File: src/rtl/multicycle_control.sv
// ============================================================================
// multicycle_control
// ----------------------------------------------------------------------------
// Multi-cycle control unit for an RV32I core. Each instruction is sequenced
// through FETCH, DECODE, EXEC, MEM and WB, handshaking with a shared
// instruction/data memory. Illegal opcodes/funct3 values and memory requests
// that wait too long both trap into a sticky TRAP state that only reset
// leaves. A retired-instruction counter advances on every PC update.
//
// Parameters:
//   TIMEOUT   max consecutive memory wait cycles before trapping (0 = off)
//   CNT_W     width of the retired-instruction counter
//
// Ports:
//   clk        in   clock, rising edge
//   rst        in   synchronous active-high reset
//   opcode     in   instruction register [6:0], valid from DECODE onward
//   funct3     in   instruction register [14:12]
//   zero       in   ALU zero flag, used by branches in EXEC
//   mem_ready  in   memory completes the current request this cycle
//   mem_req    out  memory request (FETCH, MEM)
//   ir_wr      out  latch the instruction register
//   pc_wr      out  update the PC (one pulse per retired instruction)
//   PCSrc      out  00 PC+4, 01 PC+imm, 10 ALU result with bit0 cleared
//   ALUSrcA    out  0 rs1, 1 constant zero
//   ALUSrc     out  0 rs2, 1 immediate
//   ALUOp      out  00 add, 01 sub, 10 R-type decode, 11 I-type decode
//   RegWr      out  register file write
//   MemWr      out  memory write
//   MemRead    out  memory read
//   MemtoReg   out  write-back select: 00 ALU, 01 mem, 10 PC+4, 11 PC+imm
//   fault      out  high while in TRAP
//   illegal    out  sticky: trap cause was a bad opcode or funct3
//   state      out  FETCH=0 DECODE=1 EXEC=2 MEM=3 WB=4 TRAP=5
//   instret    out  retired-instruction count, wraps
// ============================================================================
module multicycle_control #(
    parameter int TIMEOUT = 16,
    parameter int CNT_W   = 32
) (
    input  logic             clk,
    input  logic             rst,
    input  logic [6:0]       opcode,
    input  logic [2:0]       funct3,
    input  logic             zero,
    input  logic             mem_ready,
    output logic             mem_req,
    output logic             ir_wr,
    output logic             pc_wr,
    output logic [1:0]       PCSrc,
    output logic             ALUSrcA,
    output logic             ALUSrc,
    output logic [1:0]       ALUOp,
    output logic             RegWr,
    output logic             MemWr,
    output logic             MemRead,
    output logic [1:0]       MemtoReg,
    output logic             fault,
    output logic             illegal,
    output logic [2:0]       state,
    output logic [CNT_W-1:0] instret
);

    typedef enum logic [2:0] {
        S_FETCH  = 3'd0,
        S_DECODE = 3'd1,
        S_EXEC   = 3'd2,
        S_MEM    = 3'd3,
        S_WB     = 3'd4,
        S_TRAP   = 3'd5
    } state_t;

    localparam logic [6:0] OP_R      = 7'b0110011;
    localparam logic [6:0] OP_I      = 7'b0010011;
    localparam logic [6:0] OP_LOAD   = 7'b0000011;
    localparam logic [6:0] OP_STORE  = 7'b0100011;
    localparam logic [6:0] OP_BRANCH = 7'b1100011;
    localparam logic [6:0] OP_JAL    = 7'b1101111;
    localparam logic [6:0] OP_JALR   = 7'b1100111;
    localparam logic [6:0] OP_LUI    = 7'b0110111;
    localparam logic [6:0] OP_AUIPC  = 7'b0010111;

    // A zero TIMEOUT still needs a one-bit counter to keep the logic legal.
    localparam int                WAIT_W    = (TIMEOUT > 0) ? $clog2(TIMEOUT + 1) : 1;
    localparam bit                TO_EN     = (TIMEOUT > 0);
    localparam logic [WAIT_W-1:0] WAIT_LAST = WAIT_W'((TIMEOUT > 0) ? TIMEOUT - 1 : 0);

    state_t             state_r;
    state_t             state_nxt_s;
    logic               illegal_r;
    logic               set_illegal_s;
    logic [WAIT_W-1:0]  wait_r;
    logic [CNT_W-1:0]   instret_r;

    logic               legal_s;
    logic               is_load_s;
    logic               is_store_s;
    logic               is_branch_s;
    logic               taken_s;
    logic               timeout_s;
    logic [1:0]         alu_op_s;
    logic               alu_src_s;
    logic               alu_srca_s;

    assign is_load_s   = (opcode == OP_LOAD);
    assign is_store_s  = (opcode == OP_STORE);
    assign is_branch_s = (opcode == OP_BRANCH);
    // Only BEQ (000) and BNE (001) ever reach EXEC.
    assign taken_s     = (funct3 == 3'b000) ? zero : ~zero;

    // The threshold cycle is the one whose wait would make the count reach
    // TIMEOUT; a mem_ready in that same cycle still completes normally.
    assign timeout_s   = TO_EN && mem_req && !mem_ready && (wait_r >= WAIT_LAST);

    // Opcode legality check used in DECODE.
    always_comb begin
        legal_s = 1'b0;
        case (opcode)
            OP_R, OP_I, OP_LOAD, OP_STORE,
            OP_JAL, OP_JALR, OP_LUI, OP_AUIPC: legal_s = 1'b1;
            OP_BRANCH: legal_s = (funct3 == 3'b000) || (funct3 == 3'b001);
            default:   legal_s = 1'b0;
        endcase
    end

    // ALU operand/operation selects for EXEC, reused in WB to hold the result.
    always_comb begin
        alu_op_s   = 2'b00;
        alu_src_s  = 1'b0;
        alu_srca_s = 1'b0;
        case (opcode)
            OP_R: begin
                alu_op_s  = 2'b10;
                alu_src_s = 1'b0;
            end
            OP_I: begin
                alu_op_s  = 2'b11;
                alu_src_s = 1'b1;
            end
            OP_LOAD, OP_STORE, OP_JALR: begin
                alu_op_s  = 2'b00;
                alu_src_s = 1'b1;
            end
            OP_LUI: begin
                alu_op_s   = 2'b00;
                alu_src_s  = 1'b1;
                alu_srca_s = 1'b1;
            end
            OP_BRANCH: begin
                alu_op_s  = 2'b01;
                alu_src_s = 1'b0;
            end
            default: begin
                alu_op_s   = 2'b00;
                alu_src_s  = 1'b0;
                alu_srca_s = 1'b0;
            end
        endcase
    end

    // Next-state and strobe decode; reset forces every strobe low.
    always_comb begin
        state_nxt_s   = state_r;
        set_illegal_s = 1'b0;
        mem_req       = 1'b0;
        ir_wr         = 1'b0;
        pc_wr         = 1'b0;
        PCSrc         = 2'b00;
        ALUSrcA       = 1'b0;
        ALUSrc        = 1'b0;
        ALUOp         = 2'b00;
        RegWr         = 1'b0;
        MemWr         = 1'b0;
        MemRead       = 1'b0;
        MemtoReg      = 2'b00;
        if (rst) begin
            state_nxt_s = S_FETCH;
        end else begin
            case (state_r)
                S_FETCH: begin
                    mem_req = 1'b1;
                    MemRead = 1'b1;
                    if (mem_ready) begin
                        ir_wr       = 1'b1;
                        state_nxt_s = S_DECODE;
                    end else if (timeout_s) begin
                        state_nxt_s = S_TRAP;
                    end else begin
                        state_nxt_s = S_FETCH;
                    end
                end
                S_DECODE: begin
                    if (legal_s) begin
                        state_nxt_s = S_EXEC;
                    end else begin
                        state_nxt_s   = S_TRAP;
                        set_illegal_s = 1'b1;
                    end
                end
                S_EXEC: begin
                    ALUOp   = alu_op_s;
                    ALUSrc  = alu_src_s;
                    ALUSrcA = alu_srca_s;
                    if (is_branch_s) begin
                        pc_wr       = 1'b1;
                        PCSrc       = taken_s ? 2'b01 : 2'b00;
                        state_nxt_s = S_FETCH;
                    end else if (is_load_s || is_store_s) begin
                        state_nxt_s = S_MEM;
                    end else begin
                        state_nxt_s = S_WB;
                    end
                end
                S_MEM: begin
                    mem_req = 1'b1;
                    ALUOp   = 2'b00;
                    ALUSrc  = 1'b1;
                    MemRead = is_load_s;
                    MemWr   = is_store_s;
                    if (mem_ready) begin
                        if (is_store_s) begin
                            pc_wr       = 1'b1;
                            PCSrc       = 2'b00;
                            state_nxt_s = S_FETCH;
                        end else begin
                            state_nxt_s = S_WB;
                        end
                    end else if (timeout_s) begin
                        state_nxt_s = S_TRAP;
                    end else begin
                        state_nxt_s = S_MEM;
                    end
                end
                S_WB: begin
                    RegWr       = 1'b1;
                    pc_wr       = 1'b1;
                    ALUOp       = alu_op_s;
                    ALUSrc      = alu_src_s;
                    ALUSrcA     = alu_srca_s;
                    state_nxt_s = S_FETCH;
                    case (opcode)
                        OP_LOAD: begin
                            MemtoReg = 2'b01;
                            PCSrc    = 2'b00;
                        end
                        OP_JAL: begin
                            MemtoReg = 2'b10;
                            PCSrc    = 2'b01;
                        end
                        OP_JALR: begin
                            MemtoReg = 2'b10;
                            PCSrc    = 2'b10;
                        end
                        OP_AUIPC: begin
                            MemtoReg = 2'b11;
                            PCSrc    = 2'b00;
                        end
                        default: begin
                            MemtoReg = 2'b00;
                            PCSrc    = 2'b00;
                        end
                    endcase
                end
                S_TRAP: begin
                    state_nxt_s = S_TRAP;
                end
                default: begin
                    // Unreachable encodings are treated as a fault.
                    state_nxt_s = S_TRAP;
                end
            endcase
        end
    end

    // State, sticky illegal flag, memory wait counter and retire counter.
    always_ff @(posedge clk) begin
        if (rst) begin
            state_r   <= S_FETCH;
            illegal_r <= 1'b0;
            wait_r    <= {WAIT_W{1'b0}};
            instret_r <= {CNT_W{1'b0}};
        end else begin
            state_r <= state_nxt_s;
            if (set_illegal_s) begin
                illegal_r <= 1'b1;
            end else begin
                illegal_r <= illegal_r;
            end
            // Count only while the same request keeps waiting; any completion
            // or state change starts the next request from zero.
            if (mem_req && !mem_ready && (state_nxt_s == state_r)) begin
                wait_r <= wait_r + {{(WAIT_W-1){1'b0}}, 1'b1};
            end else begin
                wait_r <= {WAIT_W{1'b0}};
            end
            if (pc_wr) begin
                instret_r <= instret_r + {{(CNT_W-1){1'b0}}, 1'b1};
            end else begin
                instret_r <= instret_r;
            end
        end
    end

    assign fault   = (state_r == S_TRAP);
    assign illegal = illegal_r;
    assign state   = state_r;
    assign instret = instret_r;

endmodule

File: config.mk
export PLATFORM = asap7
export DESIGN_NAME = multicycle_control
export DESIGN_NICKNAME = d
export VERILOG_FILES = /design/src/rtl/multicycle_control.sv
export SDC_FILE = /design/constraint.sdc
export NUM_CORES = 1
export LEC_CHECK = 0
export BUFFER_PORTS_ARGS = -buffer_cell BUFx2_ASAP7_75t_R
export CAP_MARGIN = 5
export CORE_MARGIN = 2
export CORE_UTILIZATION = 50
export CORNER = WC
export CTS_CLUSTER_SIZE = 30
export DETAILED_ROUTE_END_ITERATION = 10
export GPL_ROUTABILITY_DRIVEN = 0
export PLACE_DENSITY = 0.88
export SLEW_MARGIN = 10
export SYNTH_ARGS = -nofsm -noshare
export SYNTH_HDL_FRONTEND = slang
export SYNTH_SLANG_ARGS = --single-unit
File: constraint.sdc
# times in ps, capacitances in fF
create_clock -name clk -period 463 [get_ports clk]
set_clock_uncertainty 10 [all_clocks]
set_input_delay 92.6 -clock clk [delete_from_list [all_inputs] [get_ports clk]]
set_output_delay 92.6 -clock clk [all_outputs]
set_load 5 [all_outputs]
File: asap7_excerpts/config.mk
# Some lines of asap7/config.mk
# A value set with ?= is a default, which the design's own settings replace.
export DONT_USE_CELLS          = *x1p*_ASAP7* *xp*_ASAP7*
export DONT_USE_CELLS          += SDF* ICG*
export PLACE_DENSITY ?= 0.60
export MIN_ROUTING_LAYER       ?= M2
export MIN_CLK_ROUTING_LAYER   ?= M4
export MAX_ROUTING_LAYER       ?= M7
File: asap7_excerpts/tech.lef
# Some lines of asap7/lef/asap7_tech_1x_201209.lef
LAYER M2
  TYPE ROUTING ;
  DIRECTION HORIZONTAL ;
  WIDTH 0.018 ;
  PITCH 0.045 0.036 ;
END M2
LAYER M3
  TYPE ROUTING ;
  DIRECTION VERTICAL ;
  PITCH 0.036 ;
  WIDTH 0.018 ;
END M3
LAYER M4
  TYPE ROUTING ;
  DIRECTION HORIZONTAL ;
  PITCH 0.048 ;
  WIDTH 0.024 ;
END M4
LAYER M5
  TYPE ROUTING ;
  DIRECTION VERTICAL ;
  PITCH 0.048 ;
  WIDTH 0.024 ;
END M5
LAYER M6
  TYPE ROUTING ;
  DIRECTION HORIZONTAL ;
  PITCH 0.064 ;
  WIDTH 0.032 ;
END M6
LAYER M7
  TYPE ROUTING ;
  DIRECTION VERTICAL ;
  PITCH 0.064 ;
  WIDTH 0.032 ;
  TYPE ROUTING ;
  DIRECTION VERTICAL ;
END M7
# Some lines of asap7/lef/asap7sc7p5t_28_R_1x_220121a.lef
SITE asap7sc7p5t
  CLASS CORE ;
  SIZE 0.054 BY 0.270 ;
END asap7sc7p5t
File: asap7_excerpts/setRC.tcl
# Some lines of asap7/setRC.tcl
# kohm/um and fF/um, for estimates until the routed wires are extracted.
set_layer_rc -layer M2 -resistance 4.62311E-02 -capacitance 1.84542E-01
set_layer_rc -layer M3 -resistance 3.63251E-02 -capacitance 1.53955E-01
set_layer_rc -layer M4 -resistance 2.03083E-02 -capacitance 1.89434E-01
set_layer_rc -layer M5 -resistance 1.93005E-02 -capacitance 1.71593E-01
set_layer_rc -layer M6 -resistance 1.18619E-02 -capacitance 1.76146E-01
set_layer_rc -layer M7 -resistance 1.25311E-02 -capacitance 1.47030E-01
set_wire_rc -signal -resistance 3.23151E-02 -capacitance 1.73323E-01
set_wire_rc -clock -resistance 5.13971E-02 -capacitance 1.44549E-01
File: asap7_excerpts/cells.lib
/* Excerpt of the cell library that the flow read, with its values unchanged. Cells: for some kinds
   of gate, the type with the most instances after synthesis of run 1. It also covers part of the
   worst setup path after layout of run 1. Some of that path's arcs have their delay table, in full.
   Units and nominal conditions, the same in each file, are given once. Other cells, attributes and
   tables are omitted. */
/* asap7/lib/NLDM/asap7sc7p5t_INVBUF_RVT_SS_nldm_220122.lib.gz */
library (asap7sc7p5t_INVBUF_RVT_SS_nldm_211120) {
  delay_model : table_lookup;
  capacitive_load_unit (1,ff);
  leakage_power_unit : "1pW";
  time_unit : "1ps";
  voltage_unit : "1V";
  input_threshold_pct_fall : 50;
  input_threshold_pct_rise : 50;
  nom_temperature : 100;
  nom_voltage : 0.63;
  output_threshold_pct_fall : 50;
  output_threshold_pct_rise : 50;
  slew_lower_threshold_pct_fall : 10;
  slew_lower_threshold_pct_rise : 10;
  slew_upper_threshold_pct_fall : 90;
  slew_upper_threshold_pct_rise : 90;
  operating_conditions (PVT_0P63V_100C) {
    process : 1;
    temperature : 100;
    voltage : 0.63;
  }
  lu_table_template (delay_template_7x7_x1) {
    variable_1 : input_net_transition;
    variable_2 : total_output_net_capacitance;
  }
  cell (BUFx3_ASAP7_75t_R) {
    area : 0.08748;
    pin (Y) {
      direction : output;
      function : "A";
      timing () {
        related_pin : "A";
        timing_sense : positive_unate;
        timing_type : combinational;
        cell_fall (delay_template_7x7_x1) {
          index_1 ("5, 10, 20, 40, 80, 160, 320");
          index_2 ("1.44, 2.88, 5.76, 11.52, 23.04, 46.08, 92.16");
          values ( \
            "24.8193, 28.1881, 33.8516, 43.8214, 62.7618, 100.097, 174.548", \
            "26.432, 29.8185, 35.4588, 45.4512, 64.3912, 101.754, 176.216", \
            "30.0864, 33.4763, 39.1304, 49.1311, 68.0859, 105.434, 179.877", \
            "37.0392, 40.4033, 46.0787, 56.0753, 74.8951, 112.239, 186.67", \
            "47.6339, 51.3206, 57.2445, 67.4644, 86.3942, 123.388, 197.774", \
            "61.529, 65.5229, 72.0153, 82.5057, 101.724, 138.992, 212.794", \
            "79.2514, 83.8899, 91.0093, 102.165, 121.673, 158.937, 233.361" \
          );
        }
      }
    }
    pin (A) {
      direction : input;
      capacitance : 0.587707;
      rise_capacitance : 0.587656;
      fall_capacitance : 0.587707;
    }
  }
  cell (INVx1_ASAP7_75t_R) {
    area : 0.04374;
    leakage_power () {
      value : 707.158;
    }
    pin (Y) {
      direction : output;
      function : "!A";
    }
    pin (A) {
      direction : input;
      capacitance : 0.578766;
      rise_capacitance : 0.578766;
      fall_capacitance : 0.578112;
    }
  }
}
/* asap7/lib/NLDM/asap7sc7p5t_SEQ_RVT_SS_nldm_220123.lib */
library (asap7sc7p5t_SEQ_RVT_SS_nldm_220123) {
  lu_table_template (delay_template_7x7) {
    variable_1 : input_net_transition;
    variable_2 : total_output_net_capacitance;
  }
  cell (DFFHQNx1_ASAP7_75t_R) {
    area : 0.2916;
    leakage_power () {
      value : 3148.24;
    }
    pin (QN) {
      direction : output;
      function : "IQN";
      timing () {
        related_pin : "CLK";
        timing_sense : non_unate;
        timing_type : rising_edge;
        cell_fall (delay_template_7x7) {
          index_1 ("5, 10, 20, 40, 80, 160, 320");
          index_2 ("0.72, 1.44, 2.88, 5.76, 11.52, 23.04, 46.08");
          values ( \
            "68.9433, 77.2515, 90.3294, 109.369, 140.568, 197.644, 309.42", \
            "70.7562, 79.0601, 92.1511, 111.196, 142.39, 199.458, 311.233", \
            "74.375, 82.6789, 95.7604, 114.813, 145.952, 203.077, 314.854", \
            "81.2066, 89.5065, 102.591, 121.647, 152.842, 209.916, 321.694", \
            "91.8459, 100.137, 113.216, 132.27, 163.476, 220.554, 332.333", \
            "106.723, 115.02, 128.135, 147.19, 178.431, 235.508, 347.295", \
            "127.73, 135.986, 149.019, 168.13, 199.333, 256.593, 368.331" \
          );
        }
      }
    }
    pin (CLK) {
      direction : input;
      capacitance : 0.446638;
      rise_capacitance : 0.446567;
      fall_capacitance : 0.446638;
    }
    pin (D) {
      direction : input;
      capacitance : 0.524726;
      rise_capacitance : 0.524726;
      fall_capacitance : 0.518657;
    }
    ff (IQN,IQNN) {
      clocked_on : "CLK";
      next_state : "!D";
    }
  }
}
/* asap7/lib/NLDM/asap7sc7p5t_SIMPLE_RVT_SS_nldm_211120.lib.gz */
library (asap7sc7p5t_SIMPLE_RVT_SS_nldm_211120) {
  lu_table_template (delay_template_7x7_x1) {
    variable_1 : input_net_transition;
    variable_2 : total_output_net_capacitance;
  }
  cell (AND2x4_ASAP7_75t_R) {
    area : 0.1458;
    pin (Y) {
      direction : output;
      function : "(A * B)";
      timing () {
        related_pin : "B";
        timing_sense : positive_unate;
        timing_type : combinational;
        cell_fall (delay_template_7x7_x1) {
          index_1 ("5, 10, 20, 40, 80, 160, 320");
          index_2 ("2.88, 5.76, 11.52, 23.04, 46.08, 92.16, 184.32");
          values ( \
            "27.274, 31.8126, 39.748, 54.1699, 82.3439, 138.339, 250.042", \
            "28.8199, 33.4569, 41.3343, 55.7993, 83.9422, 139.936, 251.659", \
            "32.4194, 37.0414, 44.9391, 59.4154, 87.6378, 143.589, 255.31", \
            "39.4953, 43.9945, 51.88, 66.2392, 94.3813, 150.322, 262.038", \
            "50.3322, 55.2363, 63.3995, 77.981, 106.042, 161.738, 273.452", \
            "64.9086, 70.3989, 78.9589, 93.7569, 122.221, 178.089, 289.758", \
            "84.5638, 90.6354, 99.9345, 115.356, 143.649, 199.659, 311.316" \
          );
        }
      }
    }
    pin (A) {
      direction : input;
      capacitance : 0.952813;
      rise_capacitance : 0.952813;
      fall_capacitance : 0.933266;
    }
    pin (B) {
      direction : input;
      capacitance : 0.914873;
      rise_capacitance : 0.914334;
      fall_capacitance : 0.914873;
    }
  }
  cell (AND3x1_ASAP7_75t_R) {
    area : 0.08748;
    leakage_power () {
      value : 1507.8;
    }
    pin (Y) {
      direction : output;
      function : "(A * B * C)";
    }
    pin (A) {
      direction : input;
      capacitance : 0.548668;
      rise_capacitance : 0.547046;
      fall_capacitance : 0.548668;
    }
    pin (B) {
      direction : input;
      capacitance : 0.511133;
      rise_capacitance : 0.511133;
      fall_capacitance : 0.501984;
    }
    pin (C) {
      direction : input;
      capacitance : 0.510343;
      rise_capacitance : 0.510343;
      fall_capacitance : 0.499426;
    }
  }
  cell (NOR2x1_ASAP7_75t_R) {
    area : 0.08748;
    leakage_power () {
      value : 1352.53;
    }
    pin (Y) {
      direction : output;
      function : "(!A * !B)";
    }
    pin (A) {
      direction : input;
      capacitance : 0.940205;
      rise_capacitance : 0.913092;
      fall_capacitance : 0.940205;
    }
    pin (B) {
      direction : input;
      capacitance : 0.955654;
      rise_capacitance : 0.955654;
      fall_capacitance : 0.953931;
    }
  }
  cell (OR3x1_ASAP7_75t_R) {
    area : 0.08748;
    leakage_power () {
      value : 1201.74;
    }
    pin (Y) {
      direction : output;
      function : "(A) + (B) + (C)";
    }
    pin (A) {
      direction : input;
      capacitance : 0.549179;
      rise_capacitance : 0.549179;
      fall_capacitance : 0.548439;
    }
    pin (B) {
      direction : input;
      capacitance : 0.510903;
      rise_capacitance : 0.504309;
      fall_capacitance : 0.510903;
    }
    pin (C) {
      direction : input;
      capacitance : 0.511424;
      rise_capacitance : 0.50249;
      fall_capacitance : 0.511424;
    }
  }
}
Word-level counts from Yosys, hierarchy flattened
Index checks and enable logic that the tools add are counted.
{"block": "classes", "addsub": 2, "n_mul": 0, "div_mod_pow": 0, "order_cmp": 1, "n_eq_ne": 16, "shifts": 0, "muxes": 48, "n_bitwise": 2, "n_reduce_logical": 14}
{"operator": "32-bit by 1-bit adder with 32-bit output, second input constant", "count": 1}
{"operator": "3-bit two-way mux", "count": 9}
{"operator": "1-bit two-way mux", "count": 25}
{"operator": "7-bit by 6-bit equality test with 1-bit output, second input constant", "count": 3}
{"operator": "7-bit equality test, second input constant", "count": 3}
{"operator": "3-bit case mux with 5 select lines", "count": 1}
{"operator": "7-bit by 5-bit equality test with 1-bit output, second input constant", "count": 2}
{"operator": "2-bit case mux with 3 select lines", "count": 2}
{"operator": "2-bit two-way mux", "count": 5}
{"operator": "2-bit case mux with 2 select lines", "count": 2}
{"operator": "2-bit OR reduction", "count": 4}
{"operator": "8-bit OR reduction", "count": 1}
{"operator": "7-bit by 2-bit equality test with 1-bit output, second input constant", "count": 1}
{"operator": "3-bit by 1-bit equality test with 1-bit output, second input constant", "count": 2}
{"operator": "3-bit by 2-bit equality test with 1-bit output, second input constant", "count": 2}
{"operator": "3-bit equality test, second input constant", "count": 2}
{"operator": "3-bit logical NOT", "count": 2}
{"operator": "1-bit case mux with 2 select lines", "count": 3}
{"operator": "5-bit by 1-bit adder with 5-bit output, second input constant", "count": 1}
{"operator": "5-bit by 4-bit >= comparator with 1-bit output, second input constant", "count": 1}
{"operator": "5-bit OR reduction", "count": 1}
{"operator": "3-bit equality test", "count": 1}
{"operator": "1-bit logical AND", "count": 3}
{"operator": "1-bit case mux with 3 select lines", "count": 1}
{"operator": "other kinds (3)", "count": 5}
{"block": "totals", "regBits": 41, "latch_bits": 0, "ram_bits": 0, "romBits": 0, "word_cells": 87, "mem_count": 0}

Depth between registers and ports, before layout
Gate-level depths: netlist of run 1.
{"block": "logic_depth", "depth_word": 14, "depth_mapped": 8, "ltp_nobuf": 7}

Least setup slack after synthesis of run 1
No wires, ideal clock.
{"block": "synth_timing", "kind": "register -> register", "start": "register state_r[1], in the netlist state[1]", "end": "register instret_r[29], in the netlist instret[29]", "t_arrival_ps": 439.0, "required_time_ps": 424.9, "slack_ps": -14.1, "path_stages_with_launch": 9, "path_buffers": 1, "path_cell_list": "DFFHQNx1 -> BUFx3 -> NOR2x1 -> AND2x2 -> AND5x2 -> OAI21x1 -> INVx2 -> AND5x1 -> AO21x2"}
{"block": "synth_via", "elab_chain_len": 3, "elab_cells_between_ends": 5, "cone_classes": "eq/ne: 3; mux: 2"}
{"item": "start, declared", "line": "88", "source": "state_t state_r;"}
{"item": "start signal, assigned", "line": "283", "source": "state_r <= state_nxt_s;"}
{"item": "3-bit equality test or 3-bit by 2-bit equality test with 1-bit output (tied branches)", "line": "179", "source": "case (state_r)"}
{"item": "1-bit case mux with 3 select lines (*)", "line": "179"}
{"item": "1-bit two-way mux (*)", "line": "176", "source": "if (rst) begin"}
{"item": "named net pc_wr", "line": "49", "source": "output logic pc_wr,"}
{"item": "end signal, assigned", "line": "281", "source": "instret_r <= {CNT_W{1'b0}};"}
{"item": "end signal, assigned", "line": "297", "source": "instret_r <= instret_r + {{(CNT_W-1){1'b0}}, 1'b1};"}
{"item": "end signal, assigned", "line": "299", "source": "instret_r <= instret_r;"}
{"item": "end, declared", "line": "93", "source": "logic [CNT_W-1:0] instret_r;"}
The timed path passes the listed nets; every way through them passes the cells marked *.
A chain may end at the register's enable or synchronous reset.

Worst setup path after layout of run 1
{"block": "layout_timing", "start": "register state_r[0], in the netlist state[0]", "end": "output port ALUSrc"}
{"block": "layout_via", "elab_chain_len": 4, "elab_cells_between_ends": 6, "cone_classes": "eq/ne: 3; mux: 2; reduce/logical: 1"}
{"item": "3-bit equality test or 3-bit by 2-bit equality test with 1-bit output (tied branches)", "line": "179"}
{"item": "2-bit OR reduction (no source line)"}
{"item": "1-bit case mux with 2 select lines (*)", "line": "179"}
{"item": "1-bit two-way mux (*)", "line": "176"}
{"item": "end, declared", "line": "52", "source": "output logic ALUSrc,"}
Every way passes the cells marked *; elsewhere a longest branch is shown, timed or not.

The excerpt's cells in the synthesized netlist of run 1
{"cell_type": "INVx1", "count": 44, "total_area_um2": 1.925}
{"cell_type": "DFFHQNx1", "count": 41, "total_area_um2": 11.956}
{"cell_type": "AND3x1", "count": 25, "total_area_um2": 2.187}
{"cell_type": "NOR2x1", "count": 20, "total_area_um2": 1.750}
{"cell_type": "OR3x1", "count": 19, "total_area_um2": 1.662}
{"cell_type": "BUFx3", "count": 4, "total_area_um2": 0.350}
{"cell_type": "types not in the excerpt (27)", "count": 178, "total_area_um2": 18.896}
{"cell_type": "all cells", "count": 331, "total_area_um2": 38.724}

Cell delays on the worst setup path of the routed design of run 1
Extracted parasitics: loads include the wires, and delays are computed at the effective capacitance, not at the whole load.
{"block": "layout_launch", "kind": "register -> output", "launch_clock_arrival_ps": 80.0}
{"cell_type": "DFFHQNx1", "pins": "CLK->QN", "edges": "rise->fall", "input_wire_delay_ps": 0.0, "input_transition_ps": 56.2, "load_fF": 3.97, "arc_delay_ps": 113.8, "out_arrival_ps": 193.8}
{"cell_type": "AND2x4", "pins": "A->Y", "edges": "fall->fall", "input_wire_delay_ps": 0.5, "input_transition_ps": 67.3, "load_fF": 2.40, "arc_delay_ps": 48.3, "out_arrival_ps": 242.6}
{"cell_type": "AND2x4", "pins": "B->Y", "edges": "fall->fall", "input_wire_delay_ps": 0.3, "input_transition_ps": 15.6, "load_fF": 1.15, "arc_delay_ps": 28.1, "out_arrival_ps": 271.0}
{"cell_type": "OA21x2", "pins": "A1->Y", "edges": "fall->fall", "input_wire_delay_ps": 0.1, "input_transition_ps": 10.9, "load_fF": 2.33, "arc_delay_ps": 41.0, "out_arrival_ps": 312.1}
{"cell_type": "OA21x2", "pins": "B->Y", "edges": "fall->fall", "input_wire_delay_ps": 0.1, "input_transition_ps": 22.5, "load_fF": 0.81, "arc_delay_ps": 29.2, "out_arrival_ps": 341.4}
{"cell_type": "AO21x1", "pins": "A2->Y", "edges": "fall->fall", "input_wire_delay_ps": 0.1, "input_transition_ps": 14.4, "load_fF": 1.46, "arc_delay_ps": 35.7, "out_arrival_ps": 377.2}
{"cell_type": "BUFx3", "pins": "A->Y", "edges": "fall->fall", "input_wire_delay_ps": 0.3, "input_transition_ps": 22.7, "load_fF": 5.38, "arc_delay_ps": 39.0, "out_arrival_ps": 416.5}
{"block": "layout_path_end", "t_arrival_ps": 417.1, "required_time_ps": 360.4, "slack_ps": -56.7}

==> run summary, run 1 <==
Status: finished, violations left
Failing checks: setup timing
CP Launch Type: flop
First-pass GRT wire length: 1489 microns
Logic pwr share: 0.236
Top FF cell, synth: DFFHQNx1
DP Worst Slack: -17.93 ps
Mapped Area: 38.72 sq um
Final Util: 0.6794
Chip Height: 12.80 microns
DP HPWL: 738.8 microns
Crit path DAT: 417 ps
Tcrit/Tclk final: 1.123
Max-slew headroom: 0.6385
GR Overflow Total: 0
Sw frac: 0.2941
Yosys top cell area share: 0.3087
Vias: 3,594
Clock share of power: 0.244
Die width: 12.80 microns
NetSw: 0.04836 mW
Htree depth: 2
Nets: 473
Post-synthesis cell count: 331
Critical Path RT: 360 ps
Most common cell after layout, fill and taps aside: BUFx2
Clock root buffer: BUFx2
Drt via density: 6.859
DR iter-0 viols: 132
Total power: 0.1644 mW
CTS tree: done
Synth top area cells: DFFHQNx1 (31%), AND3x1 (5.6%), INVx1 (5.0%), NOR2x1 (4.5%), OR3x1 (4.3%)
Maxcap violations: 0
CP max FO: 4
Clock transition at path regs: 56 ps
FP Rows: 32
Num ports: 65
Largest net degree at the start of global routing: 17
Worst skew pair latency: 80 ps
Cell taking the most area after synthesis: DFFHQNx1
Distinct cells, synth: 33
Routed Antenna Nets: 0
Post-route DRC violation count: 0
Longest Clk Path Bufs: 2
Num CTS Buffers: 5
Share of cells above drive strength 1: 0.4739
Hold Path Class: in2reg
Asr flop ratio synth: 0
Critical path class: reg2out
Antenna Cells: 0
Int Pwr: 0.1153 mW
RSZ-0062 raised after global routing: true
Static Leakage: 761.3 nW
Maximum vdd drop: 0.9627 mV
PortBufs: 64
Core footprint: 75.58 sq um
Commonest cells after routing, fill and taps aside: BUFx2 (114), INVx1 (43), DFFHQNx1 (41), AND3x1 (23)
DIE AREA: 163.8 sq um
Area Overhead vs Synth: 32.61%
PwrDens: 3202 nW/um^2
Min cycle time layout: 519.7 ps
Slew at the pin with the worst max-slew slack: 115.7 ps
Syn Area/Cell: 0.1170 sq um
Fin. max-slew vios: 0
Global Route Usage Sum: 0.06683
DR WL/cell: 1.828 microns
Endpoints failing setup: 13
Clock sinks: 41
Seq pwr share: 0.520
Fin worst setup slack: -56.74 ps
Final Hold Viols: 0
Vias in the first global route: 3,152
Register area share after synthesis: 0.3087
TNS Setup: -451.1 ps
Cell Area, Placed: 48.38 sq um
Synth warn: 1
Drt pass-1 iters: 4
Post-route cell area: 51.35 sq um
Max Clk Rate: 1924 MHz
Seq cells post-synth: 41
Routed Wire Length: 958 microns
CTS Hold Bufs: 0
Syn_nets: 345
CP Capture Type: primary output
Starting Density: 0.5123
## worst paths after layout
kind / cells after the start / end / from / slack [ps]
setup / recovery: 6 / ALUSrc / state[0] / -57
hold / removal: 3 / instret[16] / rst / 54
setup reg to reg: 8 / instret[25] / state[1] / 4
hold reg to reg: 1 / instret[14] / instret[14] / 89
## cells by family (layout without fill, tap and decap cells)
| kind of cell | count (synthesis) | in the layout | synth area share |
|---|---|---|---|
| compound gates | 78 | 79 | 0.2270 |
| simple gates | 136 | 136 | 0.3362 |
| buf+inv | 68 | 196 | 0.09789 |
| flops | 41 | 41 | 0.3087 |
| xor+xnor | 7 | 7 | 0.02899 |
| other cells | 1 | 1 | 0.001130 |
## synthesized netlist by cell type (2+ instances only)
cell type	instances
OA211x2	13
DFFHQNx1	41
AO21x2	2
AO21x1	18
OR4x1	13
AND3x1	25
AOI21x1	6
OAI21x1	12
OA21x2	15
BUFx3	4
BUFx2	12
OR3x1	19
NOR2x1	20
OR5x1	13
AO32x1	2
XOR2x2	3
AND4x1	10
INVx1	44
XNOR2x2	4
INVx2	6
AND2x2	13
AO22x1	2
AND5x1	3
OR2x2	9
BUFx6f	2
NAND2x1	7
AOI211x1	7
## final cells by class
cell class	count	area (sq um)
clock buffers	7	0.5540
clock inverters	1	0.07290
fillers	372	24.23
inverters	50	2.333
multi-input cells	222	23.47
flip-flops and latches	41	11.96
well taps	64	1.866
tie cells	1	0.04374
repair buffers	138	11.05
## power groups by stage
stage | Sequential, mW | Clock [mW] | Combinational, mW
after floorplan | 0.0885 | 0 | 0.0252
after global placement | 0.0889 | 0 | 0.0344
after detailed placement | 0.0889 | 0 | 0.0347
after CTS | 0.0855 | 0.0403 | 0.0377
after global routing | 0.0857 | 0.0430 | 0.0404
final | 0.0855 | 0.0402 | 0.0388
## stage by stage
stage	cells	hold slack, ps
global route	524	53.10
floorplan	331	70.82
global placement	498	87.37
finish	524	53.67
detailed placement	498	91.09
CTS	513	54.61
## sequential cells by signal (all words and copies together), names as in the netlist
register / cells
state: 3
wait_r: 5
illegal: 1
instret: 32
## repair_timing
action | in CTS | in global routing
hold endpoints to repair | 0 | 0
setup buffers | 7 | 13
endpoints found under the setup margin | 14 | 37
gates resized for setup | 25 | 16
pin swaps | 7 | 10
gates cloned | 0 | 1
## routing by layer
metal  wire length (microns)  share of wire  GRT usage
M4                       128           0.13    0.03020
M2                       342           0.36     0.1505
M5                        19          0.020    0.01312
M7                         0              0          0
M3                       467           0.49     0.1302
M6                         0              0          0
## worst max-delay path, stage by stage (launching register included)
cell,delay [ps]
DFFHQNx1,114
AND2x4,48
AND2x4,28
OA21x2,41
OA21x2,29
AO21x1,36
BUFx3,39
Note: power is estimated with default switching activity, not from simulation.
==> inputs of run 2 (changes only) <==
Settings changed: CTS_BUF_LIST set to BUFx16f_ASAP7_75t_R.
==> run summary, run 2 (synthesis results as in run 1) <==
Antenna Cells: 0
Final Util: 0.6871
Tcrit/Tclk final: 1.033
Cells along the critical path: AND2x4 -> AND2x4 -> OA21x2 -> OA21x2 -> AO21x1 -> BUFx3
Area Overhead vs Synth: 34.11%
Chip Height: 12.80 microns
GR Overflow Total: 0
Vias in the first global route: 3,159
Post-route cell area: 51.93 sq um
Clock sinks: 41
Slowest CP cell: DFFHQNx1
Reg2Reg Setup Slack: 13 ps
Longest Clk Path Bufs: 2
RSZ-0062 raised after global routing: true
Status: finished, violations left
First-pass GRT wire length: 1501 microns
Endpoints failing setup: 7
Fin. max-slew vios: 0
Clock root buffer: BUFx16f
Commonest cells after routing, fill and taps aside: BUFx2 (105), INVx1 (45), DFFHQNx1 (41), AND3x1 (22), NOR2x1 (20)
Max-slew headroom: 0.6432
Drt via density: 6.843
Slew at the pin with the worst max-slew slack: 114.2 ps
Worst r2r path cells: 8
FP Rows: 32
DP HPWL: 738.8 microns
Num ports: 65
Nets: 466
Core footprint: 75.58 sq um
DIE AREA: 163.8 sq um
Static Leakage: 770.4 nW
Starting Density: 0.5123
Num CTS Buffers: 5
Min cycle time layout: 478.2 ps
DR iter-0 viols: 129
Maxcap violations: 0
Vias: 3,538
CP peak stage delay: 102 ps
Cell Area, Placed: 48.38 sq um
Critical path class: reg2out
Hold Path Class: reg2reg
Max Clk Rate: 2091 MHz
TNS Setup: -48.79 ps
FF-to-FF End: instret[23]
Total power: 0.2172 mW
Crit path DAT: 376 ps
Worst skew pair latency: 56 ps
Hold Startpoint: instret[14]
Hold path depth: 1
Htree depth: 2
DP Worst Slack: -17.93 ps
Clock transition at path regs: 15 ps
Drt pass-1 iters: 4
Most common cell after layout, fill and taps aside: BUFx2
Worst hold slack: 89.62 ps
Hold Path Sink: instret[14]
CTS Hold Bufs: 0
Global Route Usage Sum: 0.06788
Failing checks: setup timing
Max FFs per register: 32
CTS tree: done
RR Startpoint: state[1]
PortBufs: 64
Maximum vdd drop: 2.182 mV
Placed cells: 498
Routed Wire Length: 945 microns
Critical Path RT: 360 ps
Post-route DRC violation count: 0
Largest net degree at the start of global routing: 17
Final Hold Viols: 0
Routed Antenna Nets: 0
Fin worst setup slack: -15.19 ps
DR WL/cell: 1.828 microns
Share of cells above drive strength 1: 0.4658
CP Capture Type: primary output
CP Launch Type: flop
Finished Layout Cells: 517
Die width: 12.80 microns
PwrDens: 4181 nW/um^2
CP max FO: 4
## run 2: layout make-up
| cell class | count | area [sq um] |
|---|---|---|
| fill | 349 | 23.65 |
| tie | 1 | 0.04374 |
| tap | 64 | 1.866 |
| inverter | 50 | 2.289 |
| clock buffer | 5 | 1.604 |
| timing repair buffer | 132 | 10.48 |
| multi-input combinational | 221 | 23.52 |
| sequential | 41 | 11.96 |
| clock inverter | 3 | 0.1750 |
## run 2: critical path, delay by kind of cell, from the launching register on
kind / cells / cell delay [ps]
buffers and inverters: 1 / 38
DFF: 1 / 102
AOI/OAI and AO/OA: 3 / 103
and+or+nand+nor: 2 / 75
## run 2: power breakdown
group / switching, mW / internal (mW)
combinational: 0.0206 / 0.0168
clock: 0.0324 / 0.0596
sequential: 0.00143 / 0.0855
total: 0.0545 / 0.162
## run 2: per-layer routing
metal	GRT usage	vias to the layer above	wire [microns]
M1	-	1414	-
M2	0.1517	1851	335
M3	0.1315	244	459
M4	0.02875	27	128
M5	0.01758	2	20
M6	0	0	1
M7	0	-	0
## run 2: timing repair
action | in CTS | in global routing
setup buffers | 8 | 5
resized for setup | 23 | 10
endpoints found under the hold margin | 0 | 0
setup endpoints to repair | 10 | 26
pin swaps | 6 | 6
## run 2: worst max path at each step
stage / startpoint / end / slack [ps]
global route: state[0] / ALUSrc / -24
detailed placement: opcode[2] / instret[25] / -18
global placement: opcode[2] / instret[25] / -10
floorplan: state[1] / instret[23] / -2
finish: state[1] / ALUSrc / -15
CTS: state[1] / ALUSrc / -13
